$ cat config.mk
export PLATFORM = ihp-sg13g2
export DESIGN_NAME = uart_tx_arb_flat
export DESIGN_NICKNAME = d
export VERILOG_FILES = /design/src/rtl/uart_pkg.sv /design/src/rtl/uart_tx_arb_if.sv /design/src/rtl/uart_tx_arb_rr_arbiter.sv /design/src/rtl/uart_tx_arb.sv /design/src/flat_wrapper.sv
export SDC_FILE = /design/constraint.sdc
export NUM_CORES = 1
export LEC_CHECK = 0
export ABC_CLOCK_PERIOD_IN_PS = 1400
export BUFFER_PORTS_ARGS = -buffer_cell sg13g2_buf_1
export CORE_ASPECT_RATIO = 1.5
export CORE_MARGIN = 20
export CORE_UTILIZATION = 50
export DETAILED_ROUTE_END_ITERATION = 8
export HOLD_SLACK_MARGIN = 0.06
export MAX_ROUTING_LAYER = Metal4
export PLACE_DENSITY = 0.8
export SYNTH_ARGS = -nofsm -noshare
export SYNTH_HDL_FRONTEND = slang
export SYNTH_SLANG_ARGS = --single-unit
export TNS_END_PERCENT = 30
$ cat constraint.sdc
create_clock -name mclk -period 1.4 [get_ports mclk]
set_clock_uncertainty 0.15 [all_clocks]
set_input_delay 0.14 -clock mclk [delete_from_list [all_inputs] [get_ports mclk]]
set_output_delay 0.14 -clock mclk [all_outputs]
set_load 0.1 [all_outputs]
$ cat src/rtl/uart_pkg.sv
// Shared UART definitions: arbiter state encoding, clock/baud defaults and
// the launch-to-done watchdog budget derived from them.
package uart_pkg;

  typedef enum logic [1:0] {
    ST_IDLE   = 2'd0,
    ST_LAUNCH = 2'd1,
    ST_WAIT   = 2'd2
  } arb_state_t;

  localparam int unsigned MAIN_CLK_RATE  = 100_000_000;
  localparam int unsigned BAUD_CLK_RATE  = 115_200;
  localparam int unsigned BITS_PER_FRAME = 10;

  // One frame is start + 8 data + stop; the margin absorbs baud rounding and
  // serializer startup latency.
  localparam int unsigned FRAME_CYC          = BITS_PER_FRAME * (MAIN_CLK_RATE / BAUD_CLK_RATE);
  localparam int unsigned TIMEOUT_MARGIN_CYC = 3320;
  localparam int unsigned TIMEOUT_CYC_DEF    = FRAME_CYC + TIMEOUT_MARGIN_CYC;

endpackage

$ cat src/rtl/uart_tx_arb_if.sv
// Byte requester bundle: per-requester valid/data driven by the sources,
// one-hot ready returned by the arbiter.
interface uart_tx_arb_if #(
  parameter int unsigned N_REQ = 4
);
  logic [N_REQ-1:0]   req_valid;
  logic [8*N_REQ-1:0] req_data;
  logic [N_REQ-1:0]   req_ready;

  modport master (output req_valid, output req_data, input  req_ready);
  modport slave  (input  req_valid, input  req_data, output req_ready);
endinterface

$ cat src/rtl/uart_tx_arb_rr_arbiter.sv
// Combinational round-robin pick: first asserted request at or after ptr,
// wrapping to index 0.
module rr_arbiter #(
  parameter int unsigned N = 4
) (
  input  logic [N-1:0] req,
  input  logic [2:0]   ptr,
  output logic [N-1:0] gnt,
  output logic [2:0]   idx,
  output logic         any
);

  // Two linear passes (upper half from ptr, then wrap) avoid a modulo index.
  always_comb begin
    gnt = '0;
    idx = '0;
    any = 1'b0;
    for (int unsigned j = 0; j < N; j++) begin
      if (!any && (j >= 32'(ptr)) && req[j]) begin
        gnt[j] = 1'b1;
        idx    = 3'(j);
        any    = 1'b1;
      end
    end
    for (int unsigned j = 0; j < N; j++) begin
      if (!any && (j < 32'(ptr)) && req[j]) begin
        gnt[j] = 1'b1;
        idx    = 3'(j);
        any    = 1'b1;
      end
    end
  end

endmodule

$ cat src/rtl/uart_tx_arb.sv
// Shares one uart_tx serializer among N_REQ byte requesters: round-robin
// grant, one-cycle launch pulse, grant held until done or watchdog expiry.
module uart_tx_arb
  import uart_pkg::*;
#(
  parameter int unsigned N_REQ       = 4,
  parameter int unsigned TIMEOUT_CYC = TIMEOUT_CYC_DEF
) (
  input  logic          mclk,
  input  logic          mrst_n,
  uart_tx_arb_if.slave  req_if,
  output logic          tx_evt_o,
  output logic [7:0]    tx_data_o,
  input  logic          tx_done_i,
  output logic [2:0]    grant_id_o,
  output logic          busy_o,
  output logic          timeout_err_o
);

  arb_state_t       state_q, state_d;
  logic [2:0]       grant_q;
  logic [7:0]       data_q;
  logic [31:0]      wdog_q;
  logic [2:0]       rr_ptr;
  logic [N_REQ-1:0] win_gnt;
  logic [2:0]       win_idx;
  logic             win_any;
  logic [7:0]       win_byte;
  logic             accept;
  logic             wdog_hit;

  assign rr_ptr   = (grant_q == 3'(N_REQ - 1)) ? 3'd0 : grant_q + 3'd1;
  assign accept   = (state_q == ST_IDLE) && win_any;
  assign wdog_hit = (wdog_q == TIMEOUT_CYC - 1);

  rr_arbiter #(.N(N_REQ)) u_rr_arbiter (
    .req (req_if.req_valid),
    .ptr (rr_ptr),
    .gnt (win_gnt),
    .idx (win_idx),
    .any (win_any)
  );

  always_comb begin
    win_byte = '0;
    for (int unsigned j = 0; j < N_REQ; j++) begin
      if (win_idx == 3'(j)) win_byte = req_if.req_data[8*j +: 8];
    end
  end

  always_ff @(posedge mclk or negedge mrst_n) begin
    if (!mrst_n) state_q <= ST_IDLE;
    else         state_q <= state_d;
  end

  always_comb begin
    state_d = state_q;
    case (state_q)
      ST_IDLE:   if (win_any) state_d = ST_LAUNCH;
      ST_LAUNCH: state_d = ST_WAIT;
      ST_WAIT:   if (tx_done_i || wdog_hit) state_d = ST_IDLE;
      default:   state_d = ST_IDLE;
    endcase
  end

  always_comb begin
    req_if.req_ready = (state_q == ST_IDLE) ? win_gnt : '0;
    tx_evt_o         = (state_q == ST_LAUNCH);
    busy_o           = (state_q != ST_IDLE);
    // done in the expiry cycle takes precedence, so no error is flagged
    timeout_err_o    = (state_q == ST_WAIT) && wdog_hit && !tx_done_i;
  end

  always_ff @(posedge mclk or negedge mrst_n) begin
    if (!mrst_n) begin
      grant_q <= 3'(N_REQ - 1);
      data_q  <= '0;
      wdog_q  <= '0;
    end else begin
      if (accept) begin
        grant_q <= win_idx;
        data_q  <= win_byte;
      end
      if (state_q == ST_LAUNCH)    wdog_q <= '0;
      else if (state_q == ST_WAIT) wdog_q <= wdog_q + 32'd1;
    end
  end

  assign tx_data_o  = data_q;
  assign grant_id_o = grant_q;

endmodule
$ cat src/flat_wrapper.sv
// flat-port wrapper written by rule: the top's interface ports become plain ports
module uart_tx_arb_flat import uart_pkg::*;
#(
  parameter int unsigned N_REQ       = 4,
  parameter int unsigned TIMEOUT_CYC = TIMEOUT_CYC_DEF
)
  (mclk, mrst_n, tx_evt_o, tx_data_o, tx_done_i, grant_id_o, busy_o, timeout_err_o, req_if_req_valid, req_if_req_data, req_if_req_ready);
  uart_tx_arb_if #(.N_REQ(N_REQ)) req_if_i ();
  input  logic mclk;
  input  logic mrst_n;
  output logic tx_evt_o;
  output logic [7:0] tx_data_o;
  input  logic tx_done_i;
  output logic [2:0] grant_id_o;
  output logic busy_o;
  output logic timeout_err_o;
  input wire logic [$bits(req_if_i.req_valid)-1:0] req_if_req_valid;
  input wire logic [$bits(req_if_i.req_data)-1:0] req_if_req_data;
  output wire logic [$bits(req_if_i.req_ready)-1:0] req_if_req_ready;
  assign req_if_i.req_valid = req_if_req_valid;
  assign req_if_i.req_data = req_if_req_data;
  assign req_if_req_ready = req_if_i.req_ready;
  uart_tx_arb #(.N_REQ(N_REQ), .TIMEOUT_CYC(TIMEOUT_CYC)) u_core (.mclk(mclk), .mrst_n(mrst_n), .req_if(req_if_i), .tx_evt_o(tx_evt_o), .tx_data_o(tx_data_o), .tx_done_i(tx_done_i), .grant_id_o(grant_id_o), .busy_o(busy_o), .timeout_err_o(timeout_err_o));
endmodule
### Yosys cells after proc, flatten, opt, wreduce, memory -nomap -nowiden

Cells that the tools add are included.

* input port bits: 39
* logic and storage cells: 88
* register bits after elaboration: 45
* output and inout port bits: 18
* bits in latches: 0
* bits in writable memories: 0
* bits in read-only memories: 0
* memories kept: 0

* add/sub/neg operators: 2
* muxes and demuxes: 33
* $lt $le $gt $ge: 8
* reduce and logical (&&, ||, !) cells: 32
* div/mod/pow operators: 0
* eq/ne operators: 9
* bitwise operators: 0
* multipliers: 0
* shift operators: 0

Operators with widths (number)
* two-way mux 32 bit: 2
* adder 32 x 1 -> 32 bit (second input constant): 1
* == test 32 x 14 -> 1 bit (second input constant): 1
* two-way mux 8 bit: 4
* two-way mux 3 bit: 7
* logical AND 1 bit: 18
* two-way mux 1 bit: 16
* == test 3 x 2 -> 1 bit (second input constant): 3
* logical NOT 1 bit: 8
* >= comparator 1 x 3 -> 1 bit (first input constant): 2
* >= comparator 2 x 3 -> 1 bit (first input constant): 2
* < comparator 1 x 3 -> 1 bit (first input constant): 2
* < comparator 2 x 3 -> 1 bit (first input constant): 2
* case mux 2 bit (3 select lines): 1
* two-way mux 2 bit: 2
* two-way mux 4 bit: 1
* inequality test 2 x 1 -> 1 bit (second input constant): 2
* nonzero test 2 bit: 2
* adder 3 x 1 -> 3 bit (second input constant): 1
* == test 3 x 1 -> 1 bit (second input constant): 1
* logical NOT 3 bit: 1
* == test 2 x 1 -> 1 bit (second input constant): 1
* == test 2 bit (second input constant): 1
* logical NOT 2 bit: 1
* 2 further kinds: 2

### Logic depth before layout (Yosys ltp)

Gate-level depths: netlist (run 1).

* depth in word-level cells: 38
* mapped depth: 7

### Hierarchy

Synthesis (run 1) repeated with hierarchy kept, for this count alone.

* cell total of the unflattened synthesis: 322
* area total of the unflattened synthesis: 4972.9 µm²

Modules (own cells, without submodules)
* uart_tx_arb: cells each 287, instances 1, area an instance 4664.5 µm²
* rr_arbiter: cells each 35, instances 1, area an instance 308.4 µm²

### Least setup slack after synthesis (run 1)

No wires, ideal clock.

* kind: reg-to-output
* from: register u_core.state_q[1]
* to: output req_if_req_ready[0]
* path slack: -862 ps
* data arrival time: 1972 ps
* stages on the path, launching flop included: 4
* path through: dfrbpq_1 nor2_1 inv_1 nor4_1

* word-level cells in the longest chain between the ends: 2

Ends and longest elaborated chain
* start, declared: RTL line uart_tx_arb.sv:20 `arb_state_t state_q, state_d;`
* start signal, assigned: RTL line uart_tx_arb.sv:53 `else state_q <= state_d;`
* logical NOT 2 bit: RTL line uart_tx_arb.sv:67 `req_if.req_ready = (state_q == ST_IDLE) ? win_gnt : '0;`
* two-way mux 4 bit: RTL line uart_tx_arb.sv:67
* end, declared: RTL line flat_wrapper.sv:19 `output wire logic [$bits(req_if_i.req_ready)-1:0] req_if_req_ready;`

Every way passes these cells.

### Final worst setup path (run 1)

* from: register u_core.wdog_q[8]
* to: output timeout_err_o

* word-level cells in the longest chain between the ends: 3

Ends and longest elaborated chain
* start, declared: RTL line uart_tx_arb.sv:23 `logic [31:0] wdog_q;`
* start signal, assigned: RTL line uart_tx_arb.sv:85 `else if (state_q == ST_WAIT) wdog_q <= wdog_q + 32'd1;`
* == test 32 x 14 -> 1 bit: RTL line uart_tx_arb.sv:34 `assign wdog_hit = (wdog_q == TIMEOUT_CYC - 1);`
* logical AND 1 bit (2 in series): RTL line uart_tx_arb.sv:71 `timeout_err_o = (state_q == ST_WAIT) && wdog_hit && !tx_done_i;`
* end, declared: RTL line flat_wrapper.sv:16 `output logic timeout_err_o;`

Every way passes these cells.

==> summary.md, run 1 <==
| Metric | Value |
|---|---|
| Status | `finished, violations left` |
| Failing checks | `setup timing` |
| Slowest stage delay, CP | `0.20 ns` |
| Gpl congestion | `0.768` |
| CTS H-tree depth | `3` |
| Global Route Usage Sum | `13.3%` |
| RSZ-0062 raised after global routing | `true` |
| Yosys reg bits | `44` |
| Horiz. Die Dim | `118 um` |
| Pwr/cell area | `717 nW/um2` |
| Worst Setup End Kind | `primary output` |
| Port bufs | `55` |
| Core area | `8820 um2` |
| Final setup fails | `2` |
| CTS tree | `done` |
| Synth warn | `1` |
| Tap Cells | `0` |
| Relative slew margins | `81.9%` |
| Top-area cell type share of the netlist area | `47.3%` |
| HPWL Detailed | `7.71 mm` |
| Worst Tran Pin Value | `0.453 ns` |
| Layout net count | `491` |
| First-pass GRT wire length | `18.8 mm` |
| DP Worst Slack | `-0.0360 ns` |
| Simple-gate share of the synthesized area | `26.2%` |
| Final worst-path cycle share | `105%` |
| Final ANT Viol Nets | `0` |
| Post-synthesis xor/xnor area fraction | `0%` |
| Die Ht | `157 um` |
| Reg2reg start | `u_core.wdog_q[11]$_DFFE_PN0P_` |
| Vias | `2896` |
| # fillers | `363` |
| Final wirelength | `12.5 mm` |
| Hold Path Depth | `2` |
| Critical Path RT | `1.11 ns` |
| CP Data Arrival Time | `1.18 ns` |
| Hold slack | `0.163 ns` |
| Yosys cell types | `27` |
| Worst Setup SP | `u_core.wdog_q[8]$_DFFE_PN0P_` |
| Clock root cell | `buf_4` |
| Ant. Diodes | `0` |
| Leakage power total | `202 nW` |
| Post-route cell area | `6430 um2` |
| Post-synthesis compound-gate area fraction | `15.0%` |
| Max-cap violation count | `0` |
| FP Rows | `30` |
| Die area | `18500 um2` |
| DR DRC count | `0` |
| Post-synthesis sequential area ratio | `47.3%` |
| Fmax | `680 MHz` |
| Most common cell in the netlist | `dfrbpq_1` |
| Clk slew on worst S/H paths | `0.04 ns` |
| Largest net degree at the start of global routing | `9` |
| Cells after Synth | `297` |
| Startpoint types | `register` |
| Initial antenna violation count | `0` |
| Slowest cell on the critical path | `dfrbpq_2` |
| Drt first pass iters | `4` |
| Largest cells by area after synthesis | `dfrbpq_1 (47%), mux2_1 (5.2%), nand3_1 (4.8%), o21ai_1 (4.8%), inv_1 (4.5%)` |
| Drt via density | `6.34` |
| Routed length on Metal2 | `6.24 mm` |
| Cell Area, Synth | `4560 um2` |
| Routed length on Metal4 | `1.44 mm` |
| Endpoints failing hold | `0` |
| Post-route setup TNS | `-0.0767 ns` |
| Area growth syn-to-layout | `41.2%` |
| Min Tclk post-route | `1.47 ns` |
| Starting Density | `51.7%` |
| Clock Latency Late Sink | `0.24 ns` |
| Syn Area/Cell | `15.3 um2` |
| CTS sink count | `44` |
| Share of cells above drive strength 1 | `16.0%` |
| CTS buffer count | `9` |
| Initial DRC Count | `205` |
| Max-fanout violation count | `0` |
| VDD IR-drop max | `0.00752 V` |
| Kind of critical path | `register to primary output` |
| Final worst slack | `-0.0713 ns` |
| Syn nets | `336` |
| Mux cell area share after synthesis | `5.18%` |
| Power, Total | `4.61 mW` |
| CP cell instances | `buf_8 > nor4_2 > nand4_1 > nor4_2 > buf_8` |
| Worst r2r path cells | `7` |
| Type of the tightest min-delay check | `register to register` |
| Overflow after GRT | `0` |
| DR WL/cell | `27.3 um` |
| Slew Viols, Final | `0` |
| Dominant synthesized flop cell | `dfrbpq_1` |
| Total I/O pin count | `57` |
| Worst-path fanout max | `5` |
| Metal3 wire length | `4.79 mm` |
| Largest family of logic cells by synthesized area | `simple AND/OR/NAND/NOR gates` |
| Hold Startpoint | `u_core.tx_data_o[0]$_DFFE_PN0P_` |
| Max Buffers Root-to-Sink | `2` |
| Vias in the first global route | `2739` |
| Synth cell count leaders | `dfrbpq_1 (44), inv_1 (38), nand2_1 (24), nand3_1 (24), o21ai_1 (24)` |
| Largest area contributor in the netlist | `dfrbpq_1` |
| Post-placement cell area | `5380 um2` |
## path summary, 6_finish.rpt
kind	slack [ns]	endpoint
max	-0.07	timeout_err_o
min	0.16	u_core.tx_data_o[0]$_DFFE_PN0P_
max reg2reg	-0.01	u_core.wdog_q[18]$_DFFE_PN0P_
min reg2reg	0.16	u_core.tx_data_o[0]$_DFFE_PN0P_
max in group asynchronous	0.32	u_core.wdog_q[18]$_DFFE_PN0P_
min in group asynchronous	0.39	u_core.tx_data_o[1]$_DFFE_PN0P_
## placed cells by master (no fill, tap or decap), types with 4 or more instances in the layout
| master | Yosys | final |
|---|---|---|
| nor2_1 | 20 | 19 |
| dfrbpq_1 | 44 | 32 |
| and2_1 | 9 | 7 |
| buf_4 | 1 | 10 |
| a221oi_1 | 10 | 10 |
| a22oi_1 | 16 | 16 |
| a21oi_1 | 12 | 11 |
| buf_8 | 0 | 8 |
| dlygate4sd3_1 | 0 | 34 |
| nand2_1 | 24 | 23 |
| mux2_1 | 13 | 13 |
| nand2b_1 | 4 | 4 |
| nor3_1 | 9 | 8 |
| inv_1 | 38 | 37 |
| dfrbpq_2 | 0 | 12 |
| nor4_2 | 3 | 11 |
| buf_2 | 0 | 15 |
| nand3_1 | 24 | 24 |
| buf_1 | 8 | 97 |
| inv_2 | 0 | 4 |
| o21ai_1 | 24 | 24 |
| nand4_1 | 10 | 10 |
## area by class of cell
| class | count | area (um2) | area share, % |
|---|---|---|---|
| clock inverter | 4 | 21.8 | 0.339 |
| clock buffer | 12 | 152 | 2.37 |
| tie | 1 | 7.26 | 0.113 |
| inverter | 38 | 220 | 3.41 |
| multi-input combinational | 205 | 2230 | 34.7 |
| timing repair buffer | 153 | 1620 | 25.2 |
| sequential | 44 | 2180 | 33.9 |
## worst max-delay path, delay by kind of cell (launching register included)
kind                   cells  cell delay [ns]
buffers and inverters      2             0.24
DFF                        1             0.20
and+or+nand+nor            3             0.50
## per-stage QoR
stage	instances	util [%]
after floorplan	297	-
after global placement	385	61.0
after detailed placement	385	61.0
after CTS	443	70.7
after global routing	457	72.9
final	457	72.9
## where the power goes
part / switching (mW) / internal, mW / total (mW)
sequential: 0.0990 / 1.99 / 2.09
combinational: 1.41 / 0.554 / 1.97
clock: 0.292 / 0.269 / 0.561
## cells by family after synthesis
logic type,count (synthesis)
AND/OR/NAND/NOR,127
AO/OA/AOI/OAI,65
buffers and inverters,47
flip-flops,44
multiplexers,13
other,1
## metal layers
layer   GRT usage, %  part of all wire, %  vias up
Metal1             -                    -     1417
Metal5             -                    0        -
Metal3          12.0                   38      173
Metal4          1.63                   12        0
Metal2          26.6                   50     1306
## timing repair
item                                   4_1_cts  5_1_grt
hold buffers                                34        0
endpoints found under the hold margin       12        0
pin swaps                                    8       11
setup buffers                                8       14
resized for setup                           18       14
setup endpoints to repair                    7       30
## flip-flops by register name, summed over array words and instances (netlist names)
register           flops
u_core.tx_data_o       8
u_core.wdog_q         32
u_core.grant_id_o      2
u_core.state_q         2
Note: power is estimated with default switching activity, not from simulation.
==> inputs of run 2 (changes only) <==
CORE_UTILIZATION = 30   (was 50)
PLACE_DENSITY = 0.52   (was 0.8)
SYNTH_HIERARCHICAL = 1   (was unset)
==> run 2 against run 1 <==
Critical endpoint is now req_if_req_ready[0]. Highest routed layer unchanged. Clock-buffer cell count fell by 3. Final cell count rose by 3.1%. Wire length fell by 14%. Design area rose by 0.48%. Combinational power rose by 37%. Clock power rose by 44%. The run still ends with setup timing unresolved.
==> summary.md, run 2 <==
| Metric | Value |
|---|---|
| Status | `finished, violations left` |
| Failing checks | `setup timing` |
| Final worst-path cycle share | `112% (+7.0 points)` |
| Routed length on Metal2 | `5.96 mm (-4.4%)` |
| Kind of critical path | `register to primary output` |
| DR DRC count | `0 (unchanged)` |
| Clock root cell | `buf_8` |
| Endpoints failing hold | `0 (unchanged)` |
| Crit path depth | `10 (+5)` |
| Area growth syn-to-layout | `30.0%` |
| Max reg flops | `32 (unchanged)` |
| Overflow after GRT | `0 (unchanged)` |
| Syn Area/Cell | `15.4 um2 (+0.68%)` |
| Yosys cell types | `30 (+11%)` |
| CP cell instances | `xor2_1 > buf_2 > buf_1 > nand3b_1 > nand3b_1 > buf_1 > a22oi_1 > nor2b_1 > and2_1 > buf_8` |
| Pwr/cell area | `870 nW/um2 (+21%)` |
| Most frequent cells in the layout | `buf_1 (123), dfrbpq_1 (40), o21ai_1 (38)` |
| Min Tclk post-route | `1.57 ns (+0.0980 ns)` |
| Mux cell area share after synthesis | `8.68% (+3.5 points)` |
| Critical Path RT | `1.11 ns (about the same)` |
| Vias in the first global route | `2726 (-0.47%)` |
| Synth cell count leaders | `dfrbpq_1 (45), o21ai_1 (38), inv_1 (33)` |
| Largest cells by area after synthesis | `dfrbpq_1 (44%), o21ai_1 (6.9%), mux4_1 (6.1%), nand3_1 (4.6%), nand2_1 (4.1%)` |
| Slowest cell on the critical path | `dfrbpq_2` |
| Hold slack | `0.155 ns (-0.00819 ns)` |
| Metal3 wire length | `4.59 mm (-4.2%)` |
| Worst-path fanout max | `4 (-1)` |
| DR WL/cell | `22.8 um (-16%)` |
| Worst Tran Pin Value | `0.434 ns (-0.0194 ns)` |
| Clk slew on worst S/H paths | `0.03 ns (about the same)` |
| # fillers | `1039 (+190%)` |
| Most flops, register | `u_core/wdog_q` |
| Largest family of logic cells by synthesized area | `simple AND/OR/NAND/NOR gates` |
| Leakage power total | `640 nW (+220%)` |
| Layout net count | `509 (+3.7%)` |
| Slowest stage delay, CP | `0.20 ns (about the same)` |
| Simple-gate share of the synthesized area | `29.6% (+3.3 points)` |
| Post-synthesis xor/xnor area fraction | `0.584% (+0.58 points)` |
| CTS H-tree depth | `3 (unchanged)` |
| Final wirelength | `10.7 mm (-14%)` |
| Gpl congestion | `0.738 (-4.0%)` |
| Cell Area, Synth | `4970 um2 (+9.2%)` |
| CTS buffer count | `9 (unchanged)` |
| CTS sink count | `45 (+2.3%)` |
| CP bufs+invs | `4 (+2)` |
| DP Worst Slack | `-0.168 ns (-0.132 ns)` |
| Hold Path Depth | `4 (+2)` |
| Final ANT Viol Nets | `0 (unchanged)` |
| Ant. Diodes | `0 (unchanged)` |
| Most common cell in the netlist | `dfrbpq_1` |
| First-pass GRT wire length | `16.8 mm (-11%)` |
| Routed length on Metal4 | `199 um (-86%)` |
| Starting Density | `30.7% (-21 points)` |
| Placed insts | `450 (+17%)` |
| Drt via density | `5.83 (-8.1%)` |
| Final setup fails | `17 (+15)` |
| Horiz. Die Dim | `145 um (+23%)` |
| Fmax | `637 MHz (-6.2%)` |
| Max-fanout violation count | `0 (unchanged)` |
| Global Route Usage Sum | `7.18% (-6.1 points)` |
| Yosys reg bits | `45 (+2.3%)` |
| Commonest non-fill, non-tap cell in the layout | `buf_1` |
| Initial DRC Count | `141 (-31%)` |
| Largest net degree at the start of global routing | `9 (unchanged)` |
| Post-synthesis compound-gate area fraction | `10.8% (-4.2 points)` |
| Worst r2r path cells | `11 (+4)` |
| CTS tree | `done` |
| Die Ht | `198 um (+26%)` |
| Syn nets | `361 (+7.4%)` |
| FP Rows | `41 (+37%)` |
| Drt first pass iters | `4 (unchanged)` |
| Top-area cell type share of the netlist area | `44.3% (-3.0 points)` |
| Die area | `28700 um2 (+55%)` |
| Share of cells above drive strength 1 | `11.7% (-4.3 points)` |
| Post-synthesis sequential area ratio | `44.3% (-3.0 points)` |
| VDD IR-drop max | `0.0143 V (+90%)` |
| Initial antenna violation count | `0 (unchanged)` |
| RSZ-0062 raised after global routing | `true` |
| Layout Cells excl Fill | `471 (+3.1%)` |
| Type of the tightest min-delay check | `input port to register` |
| Largest area contributor in the netlist | `dfrbpq_1` |
| Total I/O pin count | `57 (unchanged)` |
| Max Buffers Root-to-Sink | `2 (unchanged)` |
| Cells after Synth | `322 (+8.4%)` |
| Dominant synthesized flop cell | `dfrbpq_1` |
| Vias | `2744 (-5.2%)` |
| Max layer used | `Metal4` |
| Tap Cells | `0 (unchanged)` |
| CP Data Arrival Time | `1.28 ns (+0.10 ns)` |
| Relative slew margins | `82.7% (+0.77 points)` |
| Clock Latency Late Sink | `0.17 ns (-0.07 ns)` |
| Final worst slack | `-0.169 ns (-0.0980 ns)` |
| Slew Viols, Final | `0 (unchanged)` |
| Core area | `16200 um2 (+84%)` |
| Worst Setup End Kind | `primary output` |
| Top delay family on crit path | `buffers and inverters` |
| Port bufs | `56 (+1.8%)` |
| Max-cap violation count | `0 (unchanged)` |
| HPWL Detailed | `8.53 mm (+11%)` |
| Synth warn | `5 (+4)` |
| Startpoint types | `register` |
## run 2: cell types whose count changed in the layout (fill, tap and decap cells not counted), moves of 8 or more
| cell | before | now |
|---|---|---|
| a221oi_1 | 10 | 0 |
| buf_1 | 97 | 123 |
| buf_8 | 8 | 19 |
| dfrbpq_1 | 32 | 40 |
| dlygate4sd3_1 | 34 | 1 |
| mux4_1 | 0 | 8 |
| nor2b_1 | 2 | 10 |
| nor4_1 | 0 | 8 |
| nor4_2 | 11 | 3 |
| o21ai_1 | 24 | 38 |
## run 2: timing repair
action | 4_1_cts | 5_1_grt
setup buffers | 6 | 2
hold buffers | 1 | 0
cloned | 0 | 0
pin swaps | 12 | 17
endpoints found under the setup margin | 30 | 33
hold endpoints to repair | 1 | 0
resized for setup | 8 | 12
## run 2: kinds of logic (layout without fill, tap and decap cells)
logic type,after synthesis,after routing
AO/OA/AOI/OAI,57,57
buffers and inverters,47,196
AND/OR/NAND/NOR,155,155
XOR/XNOR,2,2
multiplexers,15,15
flip-flops,45,45
other,1,1
## run 2: tightest hold or removal path, cell delays in order
cell and delay, ns:
buf_1 0.05, mux4_1 0.15, a22oi_1 0.05, inv_1 0.03
## run 2: metal layers
| metal | track usage, % | vias up |
|---|---|---|
| Metal5 | - | - |
| Metal4 | 0 | 0 |
| Metal3 | 7.58 | 59 |
| Metal2 | 13.8 | 1206 |
| Metal1 | - | 1479 |
## run 2: cell type report
cell class	instances	area (um2)	share of cell area (%)
Clock inverter	3	16.3	0.253
Sequential cell	45	2210	34.3
Tie cell	1	7.26	0.112
Timing Repair Buffer	151	1320	20.4
Multi-Input combinational cell	229	2510	38.8
Inverter	33	189	2.92
Clock buffer	9	212	3.28
## run 2: final timing paths
kind / start / to / slack (ns)
max in group asynchronous: mrst_n / u_core/wdog_q[12]$_DFFE_PN0P_ / 0.61
min reg2reg: u_core/wdog_q[15]$_DFFE_PN0P_ / u_core/wdog_q[15]$_DFFE_PN0P_ / 0.16
min: req_if_req_data[13] / u_core/tx_data_o[5]$_DFFE_PN0P_ / 0.15
max: u_core/grant_id_o[0]$_DFFE_PN1P_ / req_if_req_ready[0] / -0.17
min in group asynchronous: mrst_n / u_core/wdog_q[7]$_DFFE_PN0P_ / 0.17
max reg2reg: u_core/grant_id_o[0]$_DFFE_PN1P_ / u_core/tx_data_o[7]$_DFFE_PN0P_ / -0.15
## run 2: where the power goes
group	switching (mW)	internal, mW	total, mW
logic	1.57	1.13	2.70
clock network	0.328	0.479	0.807
registers	0.0923	2.02	2.12
## run 2: per-stage QoR
step	power [mW]	area, um2	setup TNS [ns]	utilization (%)
6_report	5.62	6460	-1.88	39.9
3_3_place_gp	4.68	6080	-0.989	37.5
5_1_grt	5.90	6460	-4.05	39.9
2_1_floorplan	3.93	5030	-1.42	-
3_5_place_dp	4.69	6080	-1.67	37.5
4_1_cts	5.61	6410	-1.84	39.5
